<file path="config.mk">
export PLATFORM = ihp-sg13g2
export DESIGN_NAME = pc_unit
export DESIGN_NICKNAME = d
export VERILOG_FILES = /design/src/rtl/pc_unit.sv
export SDC_FILE = /design/constraint.sdc
export NUM_CORES = 1
export LEC_CHECK = 0
export BUFFER_PORTS_ARGS = -buffer_cell sg13g2_buf_2
export CAP_MARGIN = 15
export CORE_MARGIN = 25
export CORE_UTILIZATION = 25
export CTS_BUF_LIST = sg13g2_buf_4 sg13g2_buf_8
export DETAILED_ROUTE_END_ITERATION = 8
export GPL_TIMING_DRIVEN = 0
export PLACE_DENSITY = 0.48
export SYNTH_ARGS = -nofsm -noshare
export SYNTH_HDL_FRONTEND = slang
export SYNTH_SLANG_ARGS = --single-unit
</file>
<file path="constraint.sdc">
create_clock -name PCU_clk -period 1.67 [get_ports PCU_clk]
set_input_delay 0.0835 -clock PCU_clk [delete_from_list [all_inputs] [get_ports PCU_clk]]
set_output_delay 0.0835 -clock PCU_clk [all_outputs]
set_load 0.02 [all_outputs]
</file>
<file path="src/rtl/pc_unit.sv">
// ============================================================================
// pc_unit - program-counter stage feeding the instruction fetch unit.
//
// Holds the architectural PC and presents it to fetch every cycle. The next PC
// is chosen from the boot vector, a sequential increment, a stall hold or a
// branch/jump redirect. A three-state FSM (BOOT, RUN, HALT) sequences start-up
// and halting. A fetch counter reports how many PCs have been issued.
//
// Optional feature macro: PCU_MISALIGN_CHECK_EN
//   Defined   : a redirect whose target is not word aligned is refused. The PC
//               is held, the FSM enters HALT and PCU_misalign is set. The flag
//               stays set until reset.
//   Undefined : targets are taken as-is and PCU_misalign is tied low.
//
// Parameters
//   RESET_VECTOR  PC loaded on reset and held through BOOT
//   PC_STEP       byte increment per sequential fetch
//   CNT_W         fetch counter width
//
// Ports
//   PCU_clk        in   1      clock, rising edge
//   PCU_rst        in   1      asynchronous active-low reset
//   PCU_stall      in   1      hold current PC
//   PCU_redirect   in   1      load PCU_target on the next edge
//   PCU_target     in   32     redirect destination byte address
//   PCU_halt       in   1      enter HALT
//   PCU_resume     in   1      leave HALT at the held PC
//   PCU_PC         out  32     current PC (registered)
//   PCU_valid      out  1      PCU_PC is a live fetch request
//   PCU_fetch_cnt  out  CNT_W  number of PCs issued
//   PCU_misalign   out  1      sticky misaligned-target flag
// ============================================================================
module pc_unit #(
    parameter logic [31:0] RESET_VECTOR = 32'h0000_0000,
    parameter int unsigned PC_STEP      = 4,
    parameter int unsigned CNT_W        = 32
) (
    input  logic             PCU_clk,
    input  logic             PCU_rst,
    input  logic             PCU_stall,
    input  logic             PCU_redirect,
    input  logic [31:0]      PCU_target,
    input  logic             PCU_halt,
    input  logic             PCU_resume,
    output logic [31:0]      PCU_PC,
    output logic             PCU_valid,
    output logic [CNT_W-1:0] PCU_fetch_cnt,
    output logic             PCU_misalign
);

    localparam logic [1:0] S_BOOT = 2'd0;
    localparam logic [1:0] S_RUN  = 2'd1;
    localparam logic [1:0] S_HALT = 2'd2;

    localparam logic [31:0] LP_STEP = 32'(PC_STEP);

    logic [1:0]       r_state;
    logic [31:0]      r_pc;
    logic [CNT_W-1:0] r_cnt;

    logic [1:0]       w_state_nxt;
    logic [31:0]      w_pc_nxt;
    logic             w_advance;
    logic             w_refuse;

    // Refusal only exists when the alignment check is built in.
`ifdef PCU_MISALIGN_CHECK_EN
    logic r_misalign;
    assign w_refuse = PCU_redirect && (PCU_target[1:0] != 2'b00);
`else
    assign w_refuse = 1'b0;
`endif

    always_comb begin
        w_state_nxt = r_state;
        w_pc_nxt    = r_pc;
        w_advance   = 1'b0;
        case (r_state)
            S_BOOT: begin
                w_state_nxt = S_RUN;
            end
            S_RUN: begin
                if (PCU_halt) begin
                    w_state_nxt = S_HALT;
                end else if (PCU_redirect) begin
                    if (w_refuse) begin
                        w_state_nxt = S_HALT;
                    end else begin
                        w_pc_nxt  = PCU_target;
                        w_advance = 1'b1;
                    end
                end else if (!PCU_stall) begin
                    // 32-bit add wraps naturally at 2^32.
                    w_pc_nxt  = r_pc + LP_STEP;
                    w_advance = 1'b1;
                end
            end
            S_HALT: begin
                if (PCU_resume && !PCU_halt) begin
                    w_state_nxt = S_RUN;
                end
            end
            default: begin
                w_state_nxt = S_BOOT;
                w_pc_nxt    = RESET_VECTOR;
            end
        endcase
    end

    always_ff @(posedge PCU_clk or negedge PCU_rst) begin
        if (!PCU_rst) begin
            r_state <= S_BOOT;
            r_pc    <= RESET_VECTOR;
            r_cnt   <= '0;
        end else begin
            r_state <= w_state_nxt;
            r_pc    <= w_pc_nxt;
            if (w_advance) begin
                r_cnt <= r_cnt + CNT_W'(1);
            end
        end
    end

`ifdef PCU_MISALIGN_CHECK_EN
    always_ff @(posedge PCU_clk or negedge PCU_rst) begin
        if (!PCU_rst) begin
            r_misalign <= 1'b0;
        end else if ((r_state == S_RUN) && !PCU_halt && w_refuse) begin
            r_misalign <= 1'b1;
        end
    end
    assign PCU_misalign = r_misalign;
`else
    assign PCU_misalign = 1'b0;
`endif

    assign PCU_PC        = r_pc;
    assign PCU_valid     = (r_state == S_RUN);
    assign PCU_fetch_cnt = r_cnt;

endmodule

</file>
==> impl_metrics.ini, run 1 <==
[run_status]
status = finished, violations left
violations = max-fanout violations

[pwr]
p_int_mw = 4.15
pwr-share-clk_pct = 20.7
ir_worst_vdd_mv = 13.7
switchingPower_mw = 1.98
combPwrFrac_pct = 28.3
power_density_mw_per_mm2 = 739
power_frac_seq_pct = 51.0
fin_total_pwr_mw = 6.13
sw_frac_of_total_pct = 32.2
power_leakage_nw = 1110

[timing]
timing.hold.ws_ns = 0.0609
slew_headroom_pct = 80.9
fin_crit_sh_pct = 92.9
setup_violations = 0
skew_ns = 0.00323
clock.fmax_ghz = 0.645
worst_slew_pin_slew_ns = 0.480
drv_fanout = 1
final_max_slew_viol_count = 0
post-route-min-period_ns = 1.55
finalHoldViolCount = 0
fin_ws_ns = 0.119

[setup_path]
r2r-end = PCU_fetch_cnt[30]
r2r-start = PCU_fetch_cnt[4]
critPathMaxFanout = 8
worstSetupEndpointType = register
worstSetupPathType = reg -> reg
slowest_delay_ns = 0.22
crit_path_top_delay_cell = dfrbpq_1
arrival_ns = 1.65
path_common_cell = buf_2
reg2reg_slack_ns = 0.12
cp_data_required_time_ns = 1.77
rr_worst_depth = 8
path_cells = and3_2 > and4_1 > nand4_1 > buf_1 > buf_2 > buf_2 > nor3_1 > xnor2_1
startpoint_type = register

[drt]
dr.pass1.iters = 4
drc = 0
viasPerCell = 6.14
detail_route.wl_per_cell_um = 32.2
antenna_left = 0
vias = 3582
drt_wl_total_mm = 18.8
drt_iter0_drc = 144

[clocking]
cts.sinks = 66
cts.clk_slew.worst_paths_ns = 0.03
clk_latency_ns = 0.23
cts_buffers = 17
ctsHoldBuffers = 0
cts-root-buf = buf_8
cts_buffer_depth = 2
cts_max_level = 4
cts_tree = built

[cells_and_area]
fin_area_mm2 = 0.00830
final_cell_mix = buf_2, dfrbpq_1, buf_1, o21ai_1, inv_1
n_antenna_cell = 0
final_cells = 583
n_fill_cell = 1761
drive_gt1_share_pct = 24.0
areaGrowthSynthToFinish_pct = 26.9
final_common_cell = buf_2
nets = 609

[yosys]
ys_seq_elements = 66
avgSynthCellArea_um2 = 16.1
synth_cell_types = 30
ys_warn_count = 1
synth_nets = 445
synth_ff_type = dfrbpq_1
seq_area_frac_synth_pct = 49.5
synthCells = 407
syn_area_mm2 = 0.00654

[worst_hold_path]
hold_path.class = in -> reg
holdPathEnd = r_state[0]
holdCritStartpoint = PCU_halt
holdPathStages = 2

[floorplanning]
core_mm2 = 0.0256
die_area_mm2 = 0.0448
nWellTaps = 0
fp-row-count = 42
chipWidth_um = 212
io_pins = 104
initial_core_util_pct = 25.5
die_y_um = 212

[flow_run]
maxCapViolCount = 0

[placement]
hpwl_mm = 14.8
place_congestion = 0.534
place_inst = 539
io_buffers = 102
dp_slack_ns = -0.133
place_area_mm2 = 0.00768

[global_route]
grt_overflow = 0
grt_usage_pct = 5.53
grt_max_degree = 17
grt_pass1_wl_mm = 27.5
grt_pass1_vias = 3620
antenna_found_initial = 0
## per-stage QoR
step / utilization, % / setup TNS, ns
2_1_floorplan: - / 0
3_3_place_gp: 29.2 / 0
3_5_place_dp: 30.0 / -2.04
4_1_cts: 32.1 / 0
5_1_grt: 32.4 / -0.0112
6_report: 32.4 / 0
## synthesized netlist by cell type, types with 3 or more instances
library cell / n / share of area, %
dfrbpq_1: 66 / 49
o21ai_1: 45 / 6.2
inv_1: 21 / 1.7
a22oi_1: 23 / 3.8
and2_1: 13 / 1.8
and3_1: 7 / 1.4
nor4_1: 7 / 1.2
and4_1: 6 / 1.3
nand4_1: 19 / 3.2
buf_1: 17 / 1.9
xor2_1: 15 / 3.3
nor2b_1: 6 / 0.83
nand2_1: 32 / 3.6
a21oi_1: 11 / 1.5
nor3_1: 19 / 2.6
xnor2_1: 17 / 3.8
or4_1: 6 / 1.3
buf_2: 3 / 0.42
nand3_1: 31 / 4.3
nor2_1: 28 / 3.1
## repair_timing
item                       CTS  global route
setup endpoints to repair   31            28
pin swaps                    2             3
setup buffers                5             8
resized for setup            3             8
## metal layers
| layer | track usage, % | wire (um) |
|---|---|---|
| Metal3 | 8.98 | 8580 |
| Metal2 | 13.6 | 9980 |
| Metal4 | 0 | 211 |
| Metal5 | 0 | 0 |
## worst max-delay path: cells and delay by family (launching register included)
kind / cells / cell delay, ns
buffers and inverters: 3 / 0.40
xor gates and xnor gates: 1 / 0.11
and+or+nand+nor: 4 / 0.69
DFF: 1 / 0.22
## worst max path at each step
stage                   endpoint  cells after the start  slack [ns]        startpoint
2_1_floorplan         PCU_PC[26]                      6        0.31         PCU_PC[2]
3_3_place_gp          PCU_PC[31]                      6        0.03         PCU_PC[2]
3_5_place_dp   PCU_fetch_cnt[19]                     10       -0.13        r_state[0]
4_1_cts               PCU_PC[17]                      8        0.02        r_state[1]
5_1_grt               PCU_PC[16]                      9      -0.007        r_state[0]
6_report       PCU_fetch_cnt[30]                      8        0.12  PCU_fetch_cnt[4]
## flip-flops by register name, indices dropped and copies added, names as in the netlist
name,count
r_state,2
PCU_fetch_cnt,32
PCU_PC,32
## kinds of logic (layout without fill, tap and decap cells)
kind of cell    Yosys count  count (layout)  synth area share (%)
flops                    66              66                  49.5
other cells               1               1                 0.111
compound gates           83              83                  12.4
mux                       2               2                 0.555
simple gates            181             181                  26.1
xor+xnor                 32              32                  7.10
buf+inv                  42             218                  4.27
## layout make-up
cell class | instances | area [um2] | area share [%]
buffer | 21 | 165 | 1.99
clock buffer | 17 | 401 | 4.83
clock inverter | 14 | 76.2 | 0.918
inverter | 21 | 116 | 1.40
multi-input combinational | 298 | 3050 | 36.7
sequential | 66 | 3230 | 39.0
tie | 1 | 7.26 | 0.0874
timing repair buffer | 145 | 1250 | 15.1
## power groups by stage
stage | Sequential (mW) | Combinational, mW | Clock, mW
floorplan | 3.27 | 0.698 | 0
global placement | 3.13 | 1.62 | 0
detailed placement | 3.14 | 1.71 | 0
CTS | 3.12 | 1.73 | 1.29
global route | 3.19 | 1.92 | 1.37
finish | 3.13 | 1.74 | 1.27
Note: power is estimated with default switching activity, not from simulation.
==> run 2: changes to the inputs <==
==> constraint.sdc (replaced) <==
create_clock -name PCU_clk -period 1.67 [get_ports PCU_clk]
set_input_delay 0.2505 -clock PCU_clk [delete_from_list [all_inputs] [get_ports PCU_clk]]
set_output_delay 0.2505 -clock PCU_clk [all_outputs]
set_load 0.02 [all_outputs]
==> run 2 against run 1 <==
The flow still finishes with violations (max-fanout violations). Non-clock buffer count down 2. First-iteration DRC count down 4.2%. Global-route usage is essentially flat. Sequential power about the same. Via count is the same. Count of clock-buffer cells in the layout unchanged. Worst hold slack improved by 0.17 ns. Combinational power is essentially flat. Power fell by 0.33%. Cell area decreased by 0.22%. Cell count shrank 0.34%. Wire length fell by 0.14%. Critical endpoint is now PCU_PC[14].
==> impl_metrics.ini, run 2 (synthesized netlist as in run 1, its figures left out) <==
[run_status]
status = finished, violations left
violations = max-fanout violations

[drt]
drt_iter0_drc = 138
antenna_left = 0
drt_wl_total_mm = 18.8
viasPerCell = 6.17
vias = 3582
detail_route.wl_per_cell_um = 32.3
dr.pass1.iters = 4
drc = 0

[pwr]
ir_worst_vdd_mv = 13.8
power_density_mw_per_mm2 = 738
power_leakage_nw = 1110

[setup_path]
path_cells = nand4_1 > buf_2 > buf_2 > nor4_1 > nand3_1 > mux2_1 > o21ai_1
cp_data_required_time_ns = 1.77
worstSetupPathType = reg -> reg
cp.depth = 7
rr_worst_depth = 7
arrival_ns = 1.67
critPathCapture = PCU_PC[14]
r2r-start = PCU_PC[2]
reg2reg_slack_ns = 0.10
path_delay_family = simple AND/OR/NAND/NOR gates
r2r-end = PCU_PC[14]
slowest_delay_ns = 0.43
worstSetupEndpointType = register
startpoint = PCU_PC[2]
critPathMaxFanout = 8
crit_path_top_delay_cell = nor4_1
path_common_cell = buf_2
startpoint_type = register
critPathBufInv = 2

[global_route]
antenna_found_initial = 0
grt_pass1_vias = 3621
grt_overflow = 0
grt_pass1_wl_mm = 27.5
grt_max_degree = 17
grt_usage_pct = 5.53

[worst_hold_path]
holdCritStartpoint = PCU_halt
hold_path.class = in -> reg

[cells_and_area]
multiInputGateArea_mm2 = 0.00304
nets = 607
final_common_cell = buf_2
n_fill_cell = 1764
final_cells = 581
area.sequential_mm2 = 0.00323
n_antenna_cell = 0
drive_gt1_share_pct = 23.9
areaGrowthSynthToFinish_pct = 26.7
final_cell_mix = buf_2, dfrbpq_1, buf_1, o21ai_1, inv_1

[clocking]
cts_buffer_depth = 2
cts.clk_slew.worst_paths_ns = 0.03
cts.sinks = 66
cts_buffers = 17
cts_tree = built
cts-root-buf = buf_8
clk_latency_ns = 0.22
cts_max_level = 4

[timing]
fin_ws_ns = 0.101
fin_crit_sh_pct = 94.0
final_max_slew_viol_count = 0
timing.hold.ws_ns = 0.231
slew_headroom_pct = 80.0
finalHoldViolCount = 0
worst_slew_pin_slew_ns = 0.501
tns_ns = 0
drv_fanout = 1
clock.fmax_ghz = 0.637
setup_violations = 0
skew_ns = 0.00309
post-route-min-period_ns = 1.57

[floorplanning]
io_pins = 104
core_mm2 = 0.0256
initial_core_util_pct = 25.5
chipWidth_um = 212
fp-row-count = 42
die_area_mm2 = 0.0448
nWellTaps = 0
die_y_um = 212

[placement]
place_congestion = 0.534
io_buffers = 102
hpwl_mm = 14.8
place_inst = 539
dp_slack_ns = -0.242

[flow_run]
maxCapViolCount = 0
run 2: cell types whose count changed in the layout (fill, tap and decap cells not counted):
cell	before	now
buf_2	110	111
inv_2	1	0
nand2_2	2	1
buf_1	54	51
nand2_1	30	31
inv_1	34	35
run 2: worst reg2reg max path: stages, from the launching register on:
cell and delay [ns]:
dfrbpq_1 0.26, nand4_1 0.13, buf_2 0.11, buf_2 0.10, nor4_1 0.43, nand3_1 0.18
mux2_1 0.14, o21ai_1 0.08
run 2: metrics by stage:
step	util (%)	total power, mW	area, um2
after global routing	32.3	6.46	8280
after global placement	29.2	4.75	7460
final	32.3	6.11	8280
after CTS	32.1	6.15	8210
after floorplan	-	3.97	6540
after detailed placement	30.0	4.85	7680
run 2: repair_timing:
item                                    4_1_cts  5_1_grt
resized for setup                             3        7
pin swaps                                     3        2
setup buffers                                 6        5
hold buffers                                  0        0
endpoints found under the setup margin       31       27
run 2: worst min-delay path by stage:
stage | to | slack (ns) | depth (start not counted)
final | r_state[0] | 0.23 | 2
after global routing | PCU_PC[0] | 0.23 | 3
after CTS | r_state[0] | 0.21 | 2
after detailed placement | PCU_fetch_cnt[31] | 0.27 | 1
after global placement | PCU_fetch_cnt[31] | 0.27 | 1
after floorplan | PCU_fetch_cnt[31] | 0.32 | 1
run 2: layer usage:
metal / track usage (%) / wire [um] / vias to the layer above / share of wire [%]
Metal2: 13.6 / 9820 / 1668 / 52
Metal4: 0 / 335 / 0 / 1.8
Metal1: - / - / 1849 / -
Metal5: 0 / 0 / - / 0
Metal3: 8.99 / 8600 / 65 / 46
run 2: power by group:
group	internal, mW	switching (mW)	total, mW
combinational	0.630	1.09	1.72
sequential	2.75	0.374	3.13
clock	0.765	0.503	1.27
total	4.15	1.96	6.11
run 2: area by class of cell:
| cell class | count | area share (%) |
|---|---|---|
| buffer | 21 | 1.99 |
| multi-input combinational | 298 | 36.8 |
| inverter | 21 | 1.38 |
| sequential | 66 | 39.0 |
| tie | 1 | 0.0876 |
| clock inverter | 14 | 0.920 |
| clock buffer | 17 | 4.84 |
| timing repair buffer | 143 | 15.0 |
==> run 3: changes to the inputs <==
CAP_MARGIN = unset   (was 15)
CORE_UTILIZATION = 55   (was 25)
PLACE_DENSITY = 0.83   (was 0.48)
==> run 3 against run 2 <==
The run still ends with max-fanout violations unresolved. Flip-flop and latch count did not move. Non-clock buffer count fell by 1. Core utilization rose by 40 points. Critical path type unchanged. Largest power group unchanged. Highest routed layer is now Metal5.
==> impl_metrics.ini, run 3 (synthesized netlist as in run 1, its figures left out) <==
[flow_run]
maxCapViolCount = 0

[timing]
tns_ns = 0
final_max_slew_viol_count = 0
skew_ns = 0.00678
slew_headroom_pct = 82.8
fin_crit_sh_pct = 94.6
clock.fmax_ghz = 0.633
setup_violations = 0
worst_slew_pin_slew_ns = 0.431
fin_ws_ns = 0.0902
post-route-min-period_ns = 1.58
drv_fanout = 1
finalHoldViolCount = 0

[global_route]
grt_pass1_wl_mm = 25.2
grt_pass1_vias = 3694
antenna_found_initial = 0
grt_usage_pct = 8.72
grt_max_degree = 17
grt_overflow = 0

[setup_path]
startpoint_type = register
startpoint = r_state[0]
worstSetupPathType = reg -> reg
critPathMaxFanout = 8
cp_data_required_time_ns = 1.88
arrival_ns = 1.79
worstSetupEndpointType = register
r2r-start = r_state[0]

[cells_and_area]
drive_gt1_share_pct = 23.3
n_antenna_cell = 0
fin_util_pct = 71.9
area.sequential_mm2 = 0.00323
n_fill_cell = 509
areaGrowthSynthToFinish_pct = 26.2
final_common_cell = buf_2
final_cell_mix = buf_2, dfrbpq_1, buf_1, o21ai_1, inv_1
multiInputGateArea_mm2 = 0.00305
nets = 606

[run_status]
status = finished, violations left
violations = max-fanout violations

[clocking]
cts_buffer_depth = 2
cts.sinks = 66
cts_buffers = 17
ctsHoldBuffers = 0
cts_tree = built
cts_max_level = 4
cts-root-buf = buf_4
cts.clk_slew.worst_paths_ns = 0.03
clk_latency_ns = 0.34

[drt]
dr.pass1.iters = 4
vias = 3787
drt_iter0_drc = 300
viasPerCell = 6.53
detail_route.wl_per_cell_um = 28.4
antenna_left = 0
drt_wl_total_mm = 16.5
drc = 0

[floorplanning]
die_area_mm2 = 0.0253
chipWidth_um = 159
io_pins = 104
fp-row-count = 28
nWellTaps = 0
core_mm2 = 0.0115
die_y_um = 159
initial_core_util_pct = 57.0

[pwr]
power_density_mw_per_mm2 = 730
ir_worst_vdd_mv = 6.15
power_leakage_nw = 256

[worst_hold_path]
holdCritStartpoint = PCU_target[0]
hold_path.class = in -> reg

[placement]
dp_slack_ns = -0.154
io_buffers = 102
place_congestion = 0.535
hpwl_mm = 12.6
run 3: path summary, 6_finish.rpt:
kind                                     endpoint  slack, ns  cells after the start
worst max register to register         PCU_PC[30]       0.09                      8
min in group asynchronous              PCU_PC[21]       0.42                      3
worst min-delay path                    PCU_PC[0]       0.12                      3
max in group asynchronous        PCU_fetch_cnt[2]       0.65                      5
worst min register to register  PCU_fetch_cnt[31]       0.28                      1
worst max-delay path                   PCU_PC[30]       0.09                      8
run 3: metal layers:
metal   wire length, um  track usage, %
Metal2             8170            21.7
Metal3             7500            13.7
Metal4              827           0.402
Metal5                3               0
run 3: critical path: stages (launching register included):
cell	delay [ns]
dfrbpq_1	0.17
buf_4	0.08
buf_2	0.12
nand2b_2	0.12
nor2_1	0.35
buf_1	0.18
buf_1	0.21
a221oi_1	0.14
nand3_1	0.08
run 3: where the power goes:
part,switching [mW],total [mW],internal [mW]
sequential,0.372,3.12,2.75
combinational,1.06,1.68,0.622
clock,0.472,1.22,0.747
run 3: area by class of cell:
cell class	instances	area share [%]
Buffer	21	2.00
Clock buffer	17	4.75
Clock inverter	14	0.923
Inverter	21	1.38
Multi-Input combinational cell	298	36.9
Sequential cell	66	39.2
Tie cell	1	0.0879
Timing Repair Buffer	142	14.8
run 3: metrics by stage:
stage	hold WS [ns]	cells	instance area [um2]	total power, mW
5_1_grt	0.106	580	8260	6.33
3_5_place_dp	0.269	538	7670	4.77
3_3_place_gp	0.266	509	7460	4.62
6_report	0.124	580	8260	6.02
4_1_cts	0.111	571	8160	6.00
2_1_floorplan	0.316	407	6540	3.97
run 3: timing repair:
item / CTS / global route
endpoints found under the setup margin: 9 / 36
pin swaps: 2 / 5
setup buffers: 2 / 9
resized for setup: 0 / 8
